--- config.mk ---
export PLATFORM = asap7
export DESIGN_NAME = voice_mixer_flat
export DESIGN_NICKNAME = d
export VERILOG_FILES = /design/src/rtl/voice_mixer_if.sv /design/src/rtl/voice_mixer.sv /design/src/flat_wrapper.sv
export SDC_FILE = /design/constraint.sdc
export NUM_CORES = 1
export LEC_CHECK = 0
export BUFFER_PORTS_ARGS = -buffer_cell BUFx2_ASAP7_75t_R
export CORE_ASPECT_RATIO = 0.8
export CORE_MARGIN = 0.75
export CORE_UTILIZATION = 58
export CORNER = TC
export CTS_BUF_LIST = BUFx4_ASAP7_75t_R BUFx8_ASAP7_75t_R
export CTS_CLUSTER_SIZE = 25
export DETAILED_ROUTE_END_ITERATION = 7
export GPL_TIMING_DRIVEN = 0
export PLACE_DENSITY = 0.75
export SKIP_LAST_GASP = 1
export SYNTH_ARGS = -nofsm -noshare
export SYNTH_HDL_FRONTEND = slang
export SYNTH_SLANG_ARGS = --single-unit
--- constraint.sdc ---
# times in ps, capacitances in fF
create_clock -name clk37 -period 3300 [get_ports clk37]
set_input_delay 990 -clock clk37 [delete_from_list [all_inputs] [get_ports clk37]]
set_output_delay 990 -clock clk37 [all_outputs]
set_load 2 [all_outputs]
--- src/rtl/voice_mixer_if.sv ---
// Bus bundle between the voice array / gain control side and the stereo mixer.
// The master modport drives samples and gain writes; the slave modport is the mixer.
interface voice_mixer_if #(
    parameter int NUM_VOICES = 6,
    parameter int SAMPLE_W   = 16,
    parameter int GAIN_W     = 8
);
    localparam int IDX_W = $clog2(NUM_VOICES);

    logic [NUM_VOICES*SAMPLE_W-1:0] voices_in;
    logic                           sample_ready;
    logic                           gain_we;
    logic [IDX_W-1:0]               gain_addr;
    logic                           gain_ch;
    logic [GAIN_W-1:0]              gain_data;
    logic [SAMPLE_W-1:0]            mix_left;
    logic [SAMPLE_W-1:0]            mix_right;
    logic                           mix_valid;
    logic                           clip_left;
    logic                           clip_right;
    logic                           busy;
    logic                           overrun;

    modport master (
        output voices_in, sample_ready, gain_we, gain_addr, gain_ch, gain_data,
        input  mix_left, mix_right, mix_valid, clip_left, clip_right, busy, overrun
    );

    modport slave (
        input  voices_in, sample_ready, gain_we, gain_addr, gain_ch, gain_data,
        output mix_left, mix_right, mix_valid, clip_left, clip_right, busy, overrun
    );
endinterface

--- src/rtl/voice_mixer.sv ---
// Stereo voice mixer: snapshots all voices on sample_ready, multiply-accumulates
// one voice per cycle against double-buffered L/R gains, emits a saturated pair.
module voice_mixer #(
    parameter int NUM_VOICES = 6,
    parameter int SAMPLE_W   = 16,
    parameter int GAIN_W     = 8
) (
    input  logic            clk37,
    input  logic            rst_n,
    voice_mixer_if.slave    bus
);
    localparam int IDX_W = $clog2(NUM_VOICES);
    localparam int ACC_W = SAMPLE_W + GAIN_W + 1 + IDX_W;

    localparam logic [GAIN_W-1:0]       GAIN_UNITY = {1'b1, {(GAIN_W-1){1'b0}}};
    localparam logic [IDX_W-1:0]        IDX_LAST   = IDX_W'(NUM_VOICES - 1);
    localparam logic [IDX_W:0]          NV_EXT     = (IDX_W+1)'(NUM_VOICES);
    localparam logic signed [ACC_W-1:0] SAT_MAX    = ACC_W'((2 ** (SAMPLE_W - 1)) - 1);
    localparam logic signed [ACC_W-1:0] SAT_MIN    = ~SAT_MAX;

    typedef enum logic [1:0] {
        ST_IDLE   = 2'd0,
        ST_ACCUM  = 2'd1,
        ST_FINISH = 2'd2
    } state_t;

    state_t                      state_r;
    state_t                      next_state_s;
    logic signed [SAMPLE_W-1:0]  snap_r      [NUM_VOICES];
    logic [GAIN_W-1:0]           gain_sh_l_r [NUM_VOICES];
    logic [GAIN_W-1:0]           gain_sh_r_r [NUM_VOICES];
    logic [GAIN_W-1:0]           gain_act_l_r[NUM_VOICES];
    logic [GAIN_W-1:0]           gain_act_r_r[NUM_VOICES];
    logic signed [ACC_W-1:0]     acc_l_r;
    logic signed [ACC_W-1:0]     acc_r_r;
    logic [IDX_W-1:0]            idx_r;
    logic signed [ACC_W-1:0]     prod_l_s;
    logic signed [ACC_W-1:0]     prod_r_s;
    logic [SAMPLE_W:0]           sat_l_s;
    logic [SAMPLE_W:0]           sat_r_s;
    logic [SAMPLE_W-1:0]         mix_left_r;
    logic [SAMPLE_W-1:0]         mix_right_r;
    logic                        mix_valid_r;
    logic                        clip_left_r;
    logic                        clip_right_r;
    logic                        busy_r;
    logic                        overrun_r;

    // Floor-shift back to sample scale, then clamp; returns {clipped, value}.
    function automatic logic [SAMPLE_W:0] sat_fn(input logic signed [ACC_W-1:0] acc_v);
        logic signed [ACC_W-1:0] sh_v;
        sh_v = acc_v >>> (GAIN_W - 1);
        if (sh_v > SAT_MAX) begin
            return {1'b1, SAT_MAX[SAMPLE_W-1:0]};
        end else if (sh_v < SAT_MIN) begin
            return {1'b1, SAT_MIN[SAMPLE_W-1:0]};
        end else begin
            return {1'b0, sh_v[SAMPLE_W-1:0]};
        end
    endfunction

    // State register.
    always_ff @(posedge clk37 or negedge rst_n) begin
        if (!rst_n) begin
            state_r <= ST_IDLE;
        end else begin
            state_r <= next_state_s;
        end
    end

    // Next-state decode; strobes outside IDLE never restart a frame.
    always_comb begin
        next_state_s = state_r;
        case (state_r)
            ST_IDLE: begin
                if (bus.sample_ready) begin
                    next_state_s = ST_ACCUM;
                end else begin
                    next_state_s = ST_IDLE;
                end
            end
            ST_ACCUM: begin
                if (idx_r == IDX_LAST) begin
                    next_state_s = ST_FINISH;
                end else begin
                    next_state_s = ST_ACCUM;
                end
            end
            ST_FINISH: next_state_s = ST_IDLE;
            default:   next_state_s = ST_IDLE;
        endcase
    end

    // Signed sample times zero-extended gain, widened before the add.
    always_comb begin
        prod_l_s = ACC_W'(snap_r[idx_r] * $signed({1'b0, gain_act_l_r[idx_r]}));
        prod_r_s = ACC_W'(snap_r[idx_r] * $signed({1'b0, gain_act_r_r[idx_r]}));
        sat_l_s  = sat_fn(acc_l_r);
        sat_r_s  = sat_fn(acc_r_r);
    end

    // Shadow gain bank; writes land in any state, out-of-range indices dropped.
    always_ff @(posedge clk37 or negedge rst_n) begin
        if (!rst_n) begin
            for (int k = 0; k < NUM_VOICES; k++) begin
                gain_sh_l_r[k] <= GAIN_UNITY;
                gain_sh_r_r[k] <= GAIN_UNITY;
            end
        end else if (bus.gain_we && ({1'b0, bus.gain_addr} < NV_EXT)) begin
            if (bus.gain_ch) begin
                gain_sh_r_r[bus.gain_addr] <= bus.gain_data;
            end else begin
                gain_sh_l_r[bus.gain_addr] <= bus.gain_data;
            end
        end
    end

    // Snapshot, accumulate and finish datapath.
    always_ff @(posedge clk37 or negedge rst_n) begin
        if (!rst_n) begin
            for (int k = 0; k < NUM_VOICES; k++) begin
                snap_r[k]       <= '0;
                gain_act_l_r[k] <= GAIN_UNITY;
                gain_act_r_r[k] <= GAIN_UNITY;
            end
            acc_l_r      <= '0;
            acc_r_r      <= '0;
            idx_r        <= '0;
            mix_left_r   <= '0;
            mix_right_r  <= '0;
            clip_left_r  <= 1'b0;
            clip_right_r <= 1'b0;
        end else begin
            case (state_r)
                ST_IDLE: begin
                    if (bus.sample_ready) begin
                        for (int k = 0; k < NUM_VOICES; k++) begin
                            snap_r[k] <= $signed(bus.voices_in[k*SAMPLE_W +: SAMPLE_W]);
                        end
                        gain_act_l_r <= gain_sh_l_r;
                        gain_act_r_r <= gain_sh_r_r;
                        acc_l_r      <= '0;
                        acc_r_r      <= '0;
                        idx_r        <= '0;
                    end
                end
                ST_ACCUM: begin
                    acc_l_r <= acc_l_r + prod_l_s;
                    acc_r_r <= acc_r_r + prod_r_s;
                    idx_r   <= idx_r + IDX_W'(1);
                end
                ST_FINISH: begin
                    mix_left_r   <= sat_l_s[SAMPLE_W-1:0];
                    mix_right_r  <= sat_r_s[SAMPLE_W-1:0];
                    clip_left_r  <= sat_l_s[SAMPLE_W];
                    clip_right_r <= sat_r_s[SAMPLE_W];
                end
                default: begin
                    idx_r <= '0;
                end
            endcase
        end
    end

    // Status strobes; busy tracks the state the FSM is entering.
    always_ff @(posedge clk37 or negedge rst_n) begin
        if (!rst_n) begin
            mix_valid_r <= 1'b0;
            busy_r      <= 1'b0;
            overrun_r   <= 1'b0;
        end else begin
            mix_valid_r <= (state_r == ST_FINISH);
            busy_r      <= (next_state_s != ST_IDLE);
            if (bus.sample_ready && (state_r != ST_IDLE)) begin
                overrun_r <= 1'b1;
            end
        end
    end

    assign bus.mix_left   = mix_left_r;
    assign bus.mix_right  = mix_right_r;
    assign bus.mix_valid  = mix_valid_r;
    assign bus.clip_left  = clip_left_r;
    assign bus.clip_right = clip_right_r;
    assign bus.busy       = busy_r;
    assign bus.overrun    = overrun_r;
endmodule

--- src/flat_wrapper.sv ---
// flat-port wrapper written by rule: the top's interface ports become plain ports
module voice_mixer_flat 
#(
    parameter int NUM_VOICES = 6,
    parameter int SAMPLE_W   = 16,
    parameter int GAIN_W     = 8
)
  (clk37, rst_n, bus_voices_in, bus_sample_ready, bus_gain_we, bus_gain_addr, bus_gain_ch, bus_gain_data, bus_mix_left, bus_mix_right, bus_mix_valid, bus_clip_left, bus_clip_right, bus_busy, bus_overrun);
  voice_mixer_if #(.NUM_VOICES(NUM_VOICES), .SAMPLE_W(SAMPLE_W), .GAIN_W(GAIN_W)) bus_i ();
  input  logic clk37;
  input  logic rst_n;
  input wire logic [$bits(bus_i.voices_in)-1:0] bus_voices_in;
  input wire logic [$bits(bus_i.sample_ready)-1:0] bus_sample_ready;
  input wire logic [$bits(bus_i.gain_we)-1:0] bus_gain_we;
  input wire logic [$bits(bus_i.gain_addr)-1:0] bus_gain_addr;
  input wire logic [$bits(bus_i.gain_ch)-1:0] bus_gain_ch;
  input wire logic [$bits(bus_i.gain_data)-1:0] bus_gain_data;
  output wire logic [$bits(bus_i.mix_left)-1:0] bus_mix_left;
  output wire logic [$bits(bus_i.mix_right)-1:0] bus_mix_right;
  output wire logic [$bits(bus_i.mix_valid)-1:0] bus_mix_valid;
  output wire logic [$bits(bus_i.clip_left)-1:0] bus_clip_left;
  output wire logic [$bits(bus_i.clip_right)-1:0] bus_clip_right;
  output wire logic [$bits(bus_i.busy)-1:0] bus_busy;
  output wire logic [$bits(bus_i.overrun)-1:0] bus_overrun;
  assign bus_i.voices_in = bus_voices_in;
  assign bus_i.sample_ready = bus_sample_ready;
  assign bus_i.gain_we = bus_gain_we;
  assign bus_i.gain_addr = bus_gain_addr;
  assign bus_i.gain_ch = bus_gain_ch;
  assign bus_i.gain_data = bus_gain_data;
  assign bus_mix_left = bus_i.mix_left;
  assign bus_mix_right = bus_i.mix_right;
  assign bus_mix_valid = bus_i.mix_valid;
  assign bus_clip_left = bus_i.clip_left;
  assign bus_clip_right = bus_i.clip_right;
  assign bus_busy = bus_i.busy;
  assign bus_overrun = bus_i.overrun;
  voice_mixer #(.NUM_VOICES(NUM_VOICES), .SAMPLE_W(SAMPLE_W), .GAIN_W(GAIN_W)) u_core (.clk37(clk37), .rst_n(rst_n), .bus(bus_i));
endmodule
==> results.toml, run 1 <==
[die]
core-area_um2 = 715
core.rowCount = 88
die-area_um2 = 808
die_h_um = 25.6
io_pins = 149
initial_core_util_pct = 58.8
die_x_um = 31.6

[routing]
ant_nets = 0
wl_m3_mm = 4.35
wl_per_cell_um = 2.38
vias_per_cell = 7.36
wl_mm = 9.55
route.detailed.drc = 0
vias = 29523
dr_wl_m4_mm = 1.63
m2_length_mm = 3.37
drt-pass1-iter-count = 6
drt_iter0_markers = 689

[critical_path]
worstPathRequired_ps = 3370
slowest_delay_ps = 88
critPathLaunchType = "register"
crit_type = "reg -> reg"
critPathMostFrequentCell = "BUFx2"
worstSetupEndpointType = "register"
crit_start = "u_core.idx_r[1]"
worstPathArrival_ps = 1473
critPathMaxFanout = 10
slowest_stage = "FAx1"
reg2reg_from = "u_core.idx_r[1]"

[yosys]
avgSynthCellArea_um2 = 0.133
synthArstFlopShare_pct = 100
synth_comb_area_leader = "simple AND/OR/NAND/NOR gates"
synth_top_flop_cell = "DFFASRHQNx1"
yosys.area_share.adder_pct = 12.4
yosysSeqAreaShare_pct = 34.8
synth_xor_area_share_pct = 6.46
syn_area_um2 = 420
synth_compound_area_share_pct = 18.0
synth-seq-cells = 386
syn_inst = 3165
ys_types = 46
yosysTopAreaCell = "DFFASRHQNx1"
yosys.area_share.simple_pct = 19.0
synth.top_cell.area_share_pct = 34.8
ys_warn_count = 1
synth_area_leaders = "DFFASRHQNx1 (35%), FAx1 (11%), NAND2x1 (6.5%), AND2x2 (6.1%), INVx1 (5.6%)"

[min_path]
hold_path_class = "reg -> reg"
hp-start = "u_core.gain_sh_l_r[7]"

[global_route]
grt_pass1_wl_mm = 14.7
grt_use_total_pct = 14.4
grt_pass1_vias = 26558
grt.overflow.total = 0
grt_start_max_net_pins = 95

[timing]
fin_tns_setup_ps = 0
rsz0062_at_grt = "no"
setup_viol = 0
fin_ws_ps = 1896
finalMaxSlewViolations = 0
worst_pin_slew_ps = 221
finalHoldViolations = 0
fin_skew_ps = 8.74
relSlewSlack_pct = 31.0
fmax_mhz = 712
fin_crit_sh_pct = 42.5
period_needed_ps = 1404

[cells_and_area]
area_growth_pct = 11.7
fin_cells = 4009
drive_above_1_share_pct = 32.2
final_util_pct = 65.7
antenna_cells = 0
final_nets = 4090

[cts]
htree_num_levels = 2
clk_latency_ps = 93
cts.clk_slew.worst_paths_ps = 16
cts_buffer_depth = 3
cts_setup_buffers = 0
numCtsBuffers = 46
cts_tree = "done"
hold_buffers = 0
cts-root-buf = "BUFx8"
clock_sinks = 386
cts_resized = 0

[placed_design]
dp_hpwl_mm = 7.46
place_worst_setup_slack_ps = 1909
place_congestion = 0.616
port_buffers = 148
dp_cells = 3923

[outcome]
status = "completed"

[run]
cap_violations = 0
-- cell usage after synthesis, types with 22 or more instances --
cell and number:
INVx1 538, DFFASRHQNx1 386, NAND2x1 312, AND2x2 291, AO21x1 240, FAx1 228, BUFx2 188, OA21x2 168
NOR2x1 151, XNOR2x2 131, AOI21x1 82, OA211x2 55, AND3x1 54, AO32x1 51, MAJx2 41, XOR2x2 35
OR2x2 27, OR3x1 25, OAI21x1 22
-- worst paths after layout --
| path | endpoint | slack, ps | depth (start not counted) |
|---|---|---|---|
| max in group asynchronous | u_core.bus.mix_right[0] | 2193 | 3 |
| min in group asynchronous | u_core.gain_sh_r_r[35] | 900 | 1 |
| worst min-delay path | u_core.gain_act_l_r[7] | 53 | 1 |
| worst max-delay path | u_core.acc_l_r[26] | 1896 | 36 |
| worst max register to register | u_core.acc_l_r[26] | 1896 | 36 |
| worst min register to register | u_core.gain_act_l_r[7] | 53 | 1 |
-- cells in the final DEF (no fill, tap or decap), drive strengths merged, types with 25 or more instances in the layout --
cell type,instances
DFFASRHQN,386
BUF,435
MAJ,41
AO21,240
XOR2,35
OA211,55
OR2,27
OR3,25
NAND2,312
AO32,51
AOI21,82
NOR2,151
AND2,292
XNOR2,134
OA21,168
FA,228
AND3,54
INV,547
TIEHI,386
-- layout make-up --
class | instances | area [um2]
inverter | 540 | 23.6
fill | 3925 | 245
buffer | 205 | 15.7
sequential | 386 | 146
clock inverter | 8 | 0.831
multi-input combinational | 2033 | 234
tap | 221 | 6.44
tie | 386 | 16.9
timing repair buffer | 152 | 12.6
clock buffer | 78 | 12.3
-- state kept, by name, summed over array words and instances, names as in the netlist, 2 cells and up --
signal and flops:
u_core.gain_sh_r_r 48, u_core.gain_act_l_r 48, u_core.acc_r_r 28, u_core.state_r 2, u_core.idx_r 3, u_core.gain_sh_l_r 48, u_core.acc_l_r 28, u_core.snap_r 96
u_core.gain_act_r_r 48, u_core.bus.mix_left 16, u_core.bus.mix_right 16
-- worst max-delay path: cells and delay by family (launching register included) --
kind	cells	cell delay (ps)
AOI/OAI and AO/OA	10	314
xor gates and xnor gates	2	69
adders and majority gates	7	354
buffers and inverters	14	466
DFF	1	61
and+or+nand+nor	3	98
-- stage by stage --
stage                     cell area, um2  hold slack (ps)
final                                469             53.3
after global routing                 469             53.7
after CTS                            469             51.5
after detailed placement             456             57.3
after global placement               454             57.2
after floorplan                      437             55.3
-- per-layer routing --
| metal | GRT usage, % | part of all wire [%] | vias up |
|---|---|---|---|
| M1 | - | - | 10267 |
| M2 | 37.5 | 35 | 16632 |
| M5 | 1.87 | 1.9 | 4 |
| M6 | 0 | 0.10 | 0 |
| M7 | 0 | 0 | - |
| M3 | 27.2 | 46 | 2425 |
| M4 | 4.80 | 17 | 195 |
-- logic make-up (layout without fill, tap and decap cells) --
logic type,Yosys count,after routing
xor+xnor,169,169
flops,386,386
simple gates,898,898
compound gates,697,697
fa+ha+maj,269,269
buf+inv,745,983
other cells,1,386
Power of run 1 is not shown: default switching activity piles up to over one toggle a cycle in this logic, so the estimate is an artifact.
==> run 2, diff against run 1 <==
clock period = 1440 ps   (was 3300 ps; I/O delays follow)
==> results.toml, run 2 (synthesized netlist as in run 1, its figures left out) <==
[outcome]
status = "completed"

[cts]
cts_buffer_depth = 3
clock_sinks = 386
cts_resized = 0
cts.clk_slew.worst_paths_ps = 16
cts_tree = "done"
numCtsBuffers = 46
clk_latency_ps = 94
cts-root-buf = "BUFx8"
htree_num_levels = 2

[timing]
relSlewSlack_pct = 33.5
fin_crit_sh_pct = 97.6
period_needed_ps = 1406
worst_pin_slew_ps = 213
hold_ws_ps = 52.9
rsz0062_at_grt = "yes"
fin_skew_ps = 9.13
finalHoldViolations = 0
finalMaxSlewViolations = 0
fmax_mhz = 711
setup_viol = 0

[cells_and_area]
final_common_cell = "INVx1"
regMostFlops = "u_core.snap_r"
layout_common_cells = "INVx1 (538), DFFASRHQNx1 (386), TIEHIx1 (386), BUFx2 (335), NAND2x1 (312)"
fin_cells = 4014
final_nets = 4095
antenna_cells = 0
largest_reg_flops = 96
drive_above_1_share_pct = 32.3
final.fill_count = 3920
area_growth_pct = 11.8

[critical_path]
slowest_delay_ps = 83
worstSetupEndpointType = "register"
crit_type = "reg -> reg"
crit_buf_inv = 14
critPathTopFamily = "buffers and inverters"
slowest_stage = "FAx1"
critPathMaxFanout = 10
critPathMostFrequentCell = "BUFx2"
worstPathArrival_ps = 1476
worstPathRequired_ps = 1510
critPathLaunchType = "register"

[global_route]
grt_pass1_vias = 26558
grt_use_total_pct = 14.4
grt.overflow.total = 0
grt_start_max_net_pins = 95
grt_pass1_wl_mm = 14.7

[placed_design]
dp_hpwl_mm = 7.46
dp_cells = 3923
port_buffers = 148
place_congestion = 0.616

[routing]
wl_m3_mm = 4.35
ant_nets = 0
dr_wl_m4_mm = 1.61
vias_per_cell = 7.36
wl_mm = 9.55
route.detailed.drc = 0
vias = 29556
drt-pass1-iter-count = 5
m2_length_mm = 3.41
drt_iter0_markers = 693
wl_per_cell_um = 2.38

[min_path]
hold_path_class = "reg -> reg"

[run]
cap_violations = 0

[die]
initial_core_util_pct = 58.8
io_pins = 149
core.rowCount = 88
die_x_um = 31.6
core-area_um2 = 715
die_h_um = 25.6
die-area_um2 = 808
run 2: cell types whose count changed in the layout (fill, tap and decap cells not counted):
cell,previous run,this run
BUFx3,10,15
run 2: repair_timing:
item	4_1_cts	5_1_grt
endpoints found under the setup margin	0	3
hold buffers	0	0
setup buffers	0	5
run 2: worst register-to-register path, delay by kind of cell, from the launching register on:
kind                       cells  stage delay, ps
AOI/OAI and AO/OA             10             317
xor gates and xnor gates       2              69
DFF                            1              61
adders and majority gates      7             358
buffers and inverters         14             481
and+or+nand+nor                3             100
run 2: path summary, 6_finish.rpt:
kind | slack [ps] | depth (start not counted) | to | start
worst max-delay path | 34 | 36 | u_core.acc_l_r[26] | u_core.idx_r[1]
worst min-delay path | 53 | 1 | u_core.gain_act_l_r[7] | u_core.gain_sh_l_r[7]
worst max register to register | 34 | 36 | u_core.acc_l_r[26] | u_core.idx_r[1]
worst min register to register | 53 | 1 | u_core.gain_act_l_r[7] | u_core.gain_sh_l_r[7]
max in group asynchronous | 895 | 3 | u_core.bus.mix_right[3] | rst_n
min in group asynchronous | 341 | 1 | u_core.gain_sh_r_r[35] | rst_n
run 2: cell type report:
| class | count | area [um2] | area share, % |
|---|---|---|---|
| flip-flops and latches | 386 | 146 | 31.2 |
| tie cells | 386 | 16.9 | 3.59 |
| clock inverters | 8 | 0.831 | 0.177 |
| repair buffers | 157 | 13.1 | 2.78 |
| plain buffers | 205 | 15.7 | 3.34 |
| multi-input cells | 2033 | 234 | 49.9 |
| clock buffers | 78 | 12.3 | 2.63 |
| well taps | 221 | 6.44 | 1.37 |
| inverters | 540 | 23.6 | 5.04 |
run 2: layer usage:
layer | part of all wire [%] | GRT usage (%) | vias to the layer above
M1 | - | - | 10277
M2 | 36 | 37.5 | 16702
M3 | 46 | 27.2 | 2365
M4 | 17 | 4.80 | 210
M5 | 1.9 | 1.87 | 2
M6 | 0.052 | 0 | 0
M7 | 0 | 0 | -
run 2: per-stage QoR:
stage                     utilization [%]  setup WS (ps)  area, um2  setup TNS, ps
after detailed placement             63.8           49.4        456              0
final                                65.7           34.2        470              0
after CTS                            65.7           43.5        469              0
after floorplan                         -            192        437              0
after global routing                 65.7          -4.24        470          -4.24
after global placement               63.6           16.5        454              0
Power of run 2 is left out for the same reason.
==> run 3, diff against run 2 <==
CTS_BUF_LIST = not set   (was BUFx4_ASAP7_75t_R BUFx8_ASAP7_75t_R)
==> results.toml, run 3 (synthesized netlist as in run 1, its figures left out) <==
[outcome]
status = "completed"

[cts]
clk_latency_ps = 105
hold_buffers = 0
cts_buffer_depth = 3
htree_num_levels = 1
cts.clk_slew.worst_paths_ps = 18
numCtsBuffers = 22
clock_sinks = 386
cts-root-buf = "BUFx8"
cts_tree = "done"

[critical_path]
critPathLaunchType = "register"
endpoint = "u_core.acc_l_r[26]"
reg2reg_from = "u_core.idx_r[1]"
critPathMaxFanout = 10
worstSetupEndpointType = "register"
worstPathArrival_ps = 1472
crit_type = "reg -> reg"
rr_worst_depth = 36
worstPathRequired_ps = 1515
slowest_stage = "FAx1"
r2r-end = "u_core.acc_l_r[26]"
critPathMostFrequentCell = "BUFx2"
slowest_delay_ps = 81
reg2reg_slack_ps = 43
crit_start = "u_core.idx_r[1]"

[global_route]
grt_pass1_wl_mm = 14.6
busiest_layer = "M2"
grt_use_m3_pct = 27.1
grt.overflow.total = 0
grt_pass1_vias = 26209
grt_use_total_pct = 14.3
grt_start_max_net_pins = 95
grt_use_m4_pct = 4.27
use_m2_pct = 37.7

[cells_and_area]
final_common_cell = "INVx1"
antenna_cells = 0
final.fill_count = 3910
area_growth_pct = 10.9
drive_above_1_share_pct = 31.5
largest_reg_flops = 96
regMostFlops = "u_core.snap_r"
layout_common_cells = "INVx1 (538), DFFASRHQNx1 (386), TIEHIx1 (386), BUFx2 (338), NAND2x1 (312)"
fin_cells = 3968
final_nets = 4072

[routing]
drt_iter0_markers = 820
vias_per_cell = 7.38
wl_mm = 9.48
dr_wl_m4_mm = 1.56
wl_per_cell_um = 2.39
route.detailed.drc = 0
wl_m3_mm = 4.36
ant_nets = 0
m2_length_mm = 3.39
drt-pass1-iter-count = 7
vias = 29292

[timing]
finalMaxSlewViolations = 0
rsz0062_at_grt = "yes"
setup_viol = 0
relSlewSlack_pct = 37.3
fin_tns_setup_ps = 0
fmax_mhz = 716
fin_skew_ps = 15.6
fin_crit_sh_pct = 97.0
finalHoldViolations = 0
worst_pin_slew_ps = 200
period_needed_ps = 1397

[die]
die_x_um = 31.6
initial_core_util_pct = 58.8
core-area_um2 = 715
die_h_um = 25.6
core.rowCount = 88
die-area_um2 = 808
io_pins = 149

[run]
cap_violations = 0

[placed_design]
dp_hpwl_mm = 7.46
place_congestion = 0.616
dp_cells = 3923
port_buffers = 148

[min_path]
hold_path_class = "reg -> reg"
[run 3: layer usage]
| metal | share of wire (%) | vias to the layer above |
|---|---|---|
| M3 | 46 | 2330 |
| M5 | 1.7 | 4 |
| M4 | 16 | 153 |
| M1 | - | 10207 |
| M6 | 0.053 | 0 |
| M2 | 36 | 16598 |
| M7 | 0 | - |
[run 3: worst max-delay path: cells and delay by family, from the launching register on]
family	cells	cell delay, ps
AND/OR/NAND/NOR	3	99
adder cells (fa/ha/maj)	7	350
buffers and inverters	14	464
XOR/XNOR	2	68
flip-flops	1	61
AO/OA/AOI/OAI	10	314
[run 3: layout make-up]
| type | instances | area (um2) | area share, % |
|---|---|---|---|
| multi-input combinational | 2033 | 234 | 50.3 |
| buffer | 205 | 15.7 | 3.37 |
| tie | 386 | 16.9 | 3.62 |
| timing repair buffer | 158 | 13.2 | 2.83 |
| tap | 221 | 6.44 | 1.38 |
| clock buffer | 32 | 8.18 | 1.76 |
| inverter | 540 | 23.6 | 5.08 |
| clock inverter | 7 | 1.14 | 0.244 |
| sequential | 386 | 146 | 31.4 |
[run 3: through the flow]
stage	utilization (%)	setup WS, ps	hold slack [ps]	cell area (um2)
finish	65.2	43.3	57.4	466
global route	65.2	-4.42	59.0	466
CTS	65.1	48.3	57.4	465
detailed placement	63.8	49.4	57.3	456
global placement	63.6	16.5	57.2	454
floorplan	-	192	55.3	437
[run 3: worst min path at each step]
stage | start | to | cells past startpoint
after floorplan | u_core.bus.clip_left | u_core.bus.clip_left | 1
after global placement | u_core.bus.clip_left | u_core.bus.clip_left | 1
after detailed placement | u_core.acc_r_r[4] | u_core.acc_r_r[4] | 1
after CTS | u_core.acc_l_r[5] | u_core.acc_l_r[5] | 1
after global routing | u_core.bus.clip_right | u_core.bus.clip_right | 1
final | u_core.acc_l_r[5] | u_core.acc_l_r[5] | 1
[run 3: timing repair]
| action | 4_1_cts | 5_1_grt |
|---|---|---|
| gates resized for setup | 0 | 0 |
| setup buffers | 0 | 6 |
| endpoints found under the setup margin | 0 | 3 |
Power of run 3 is left out for the same reason.
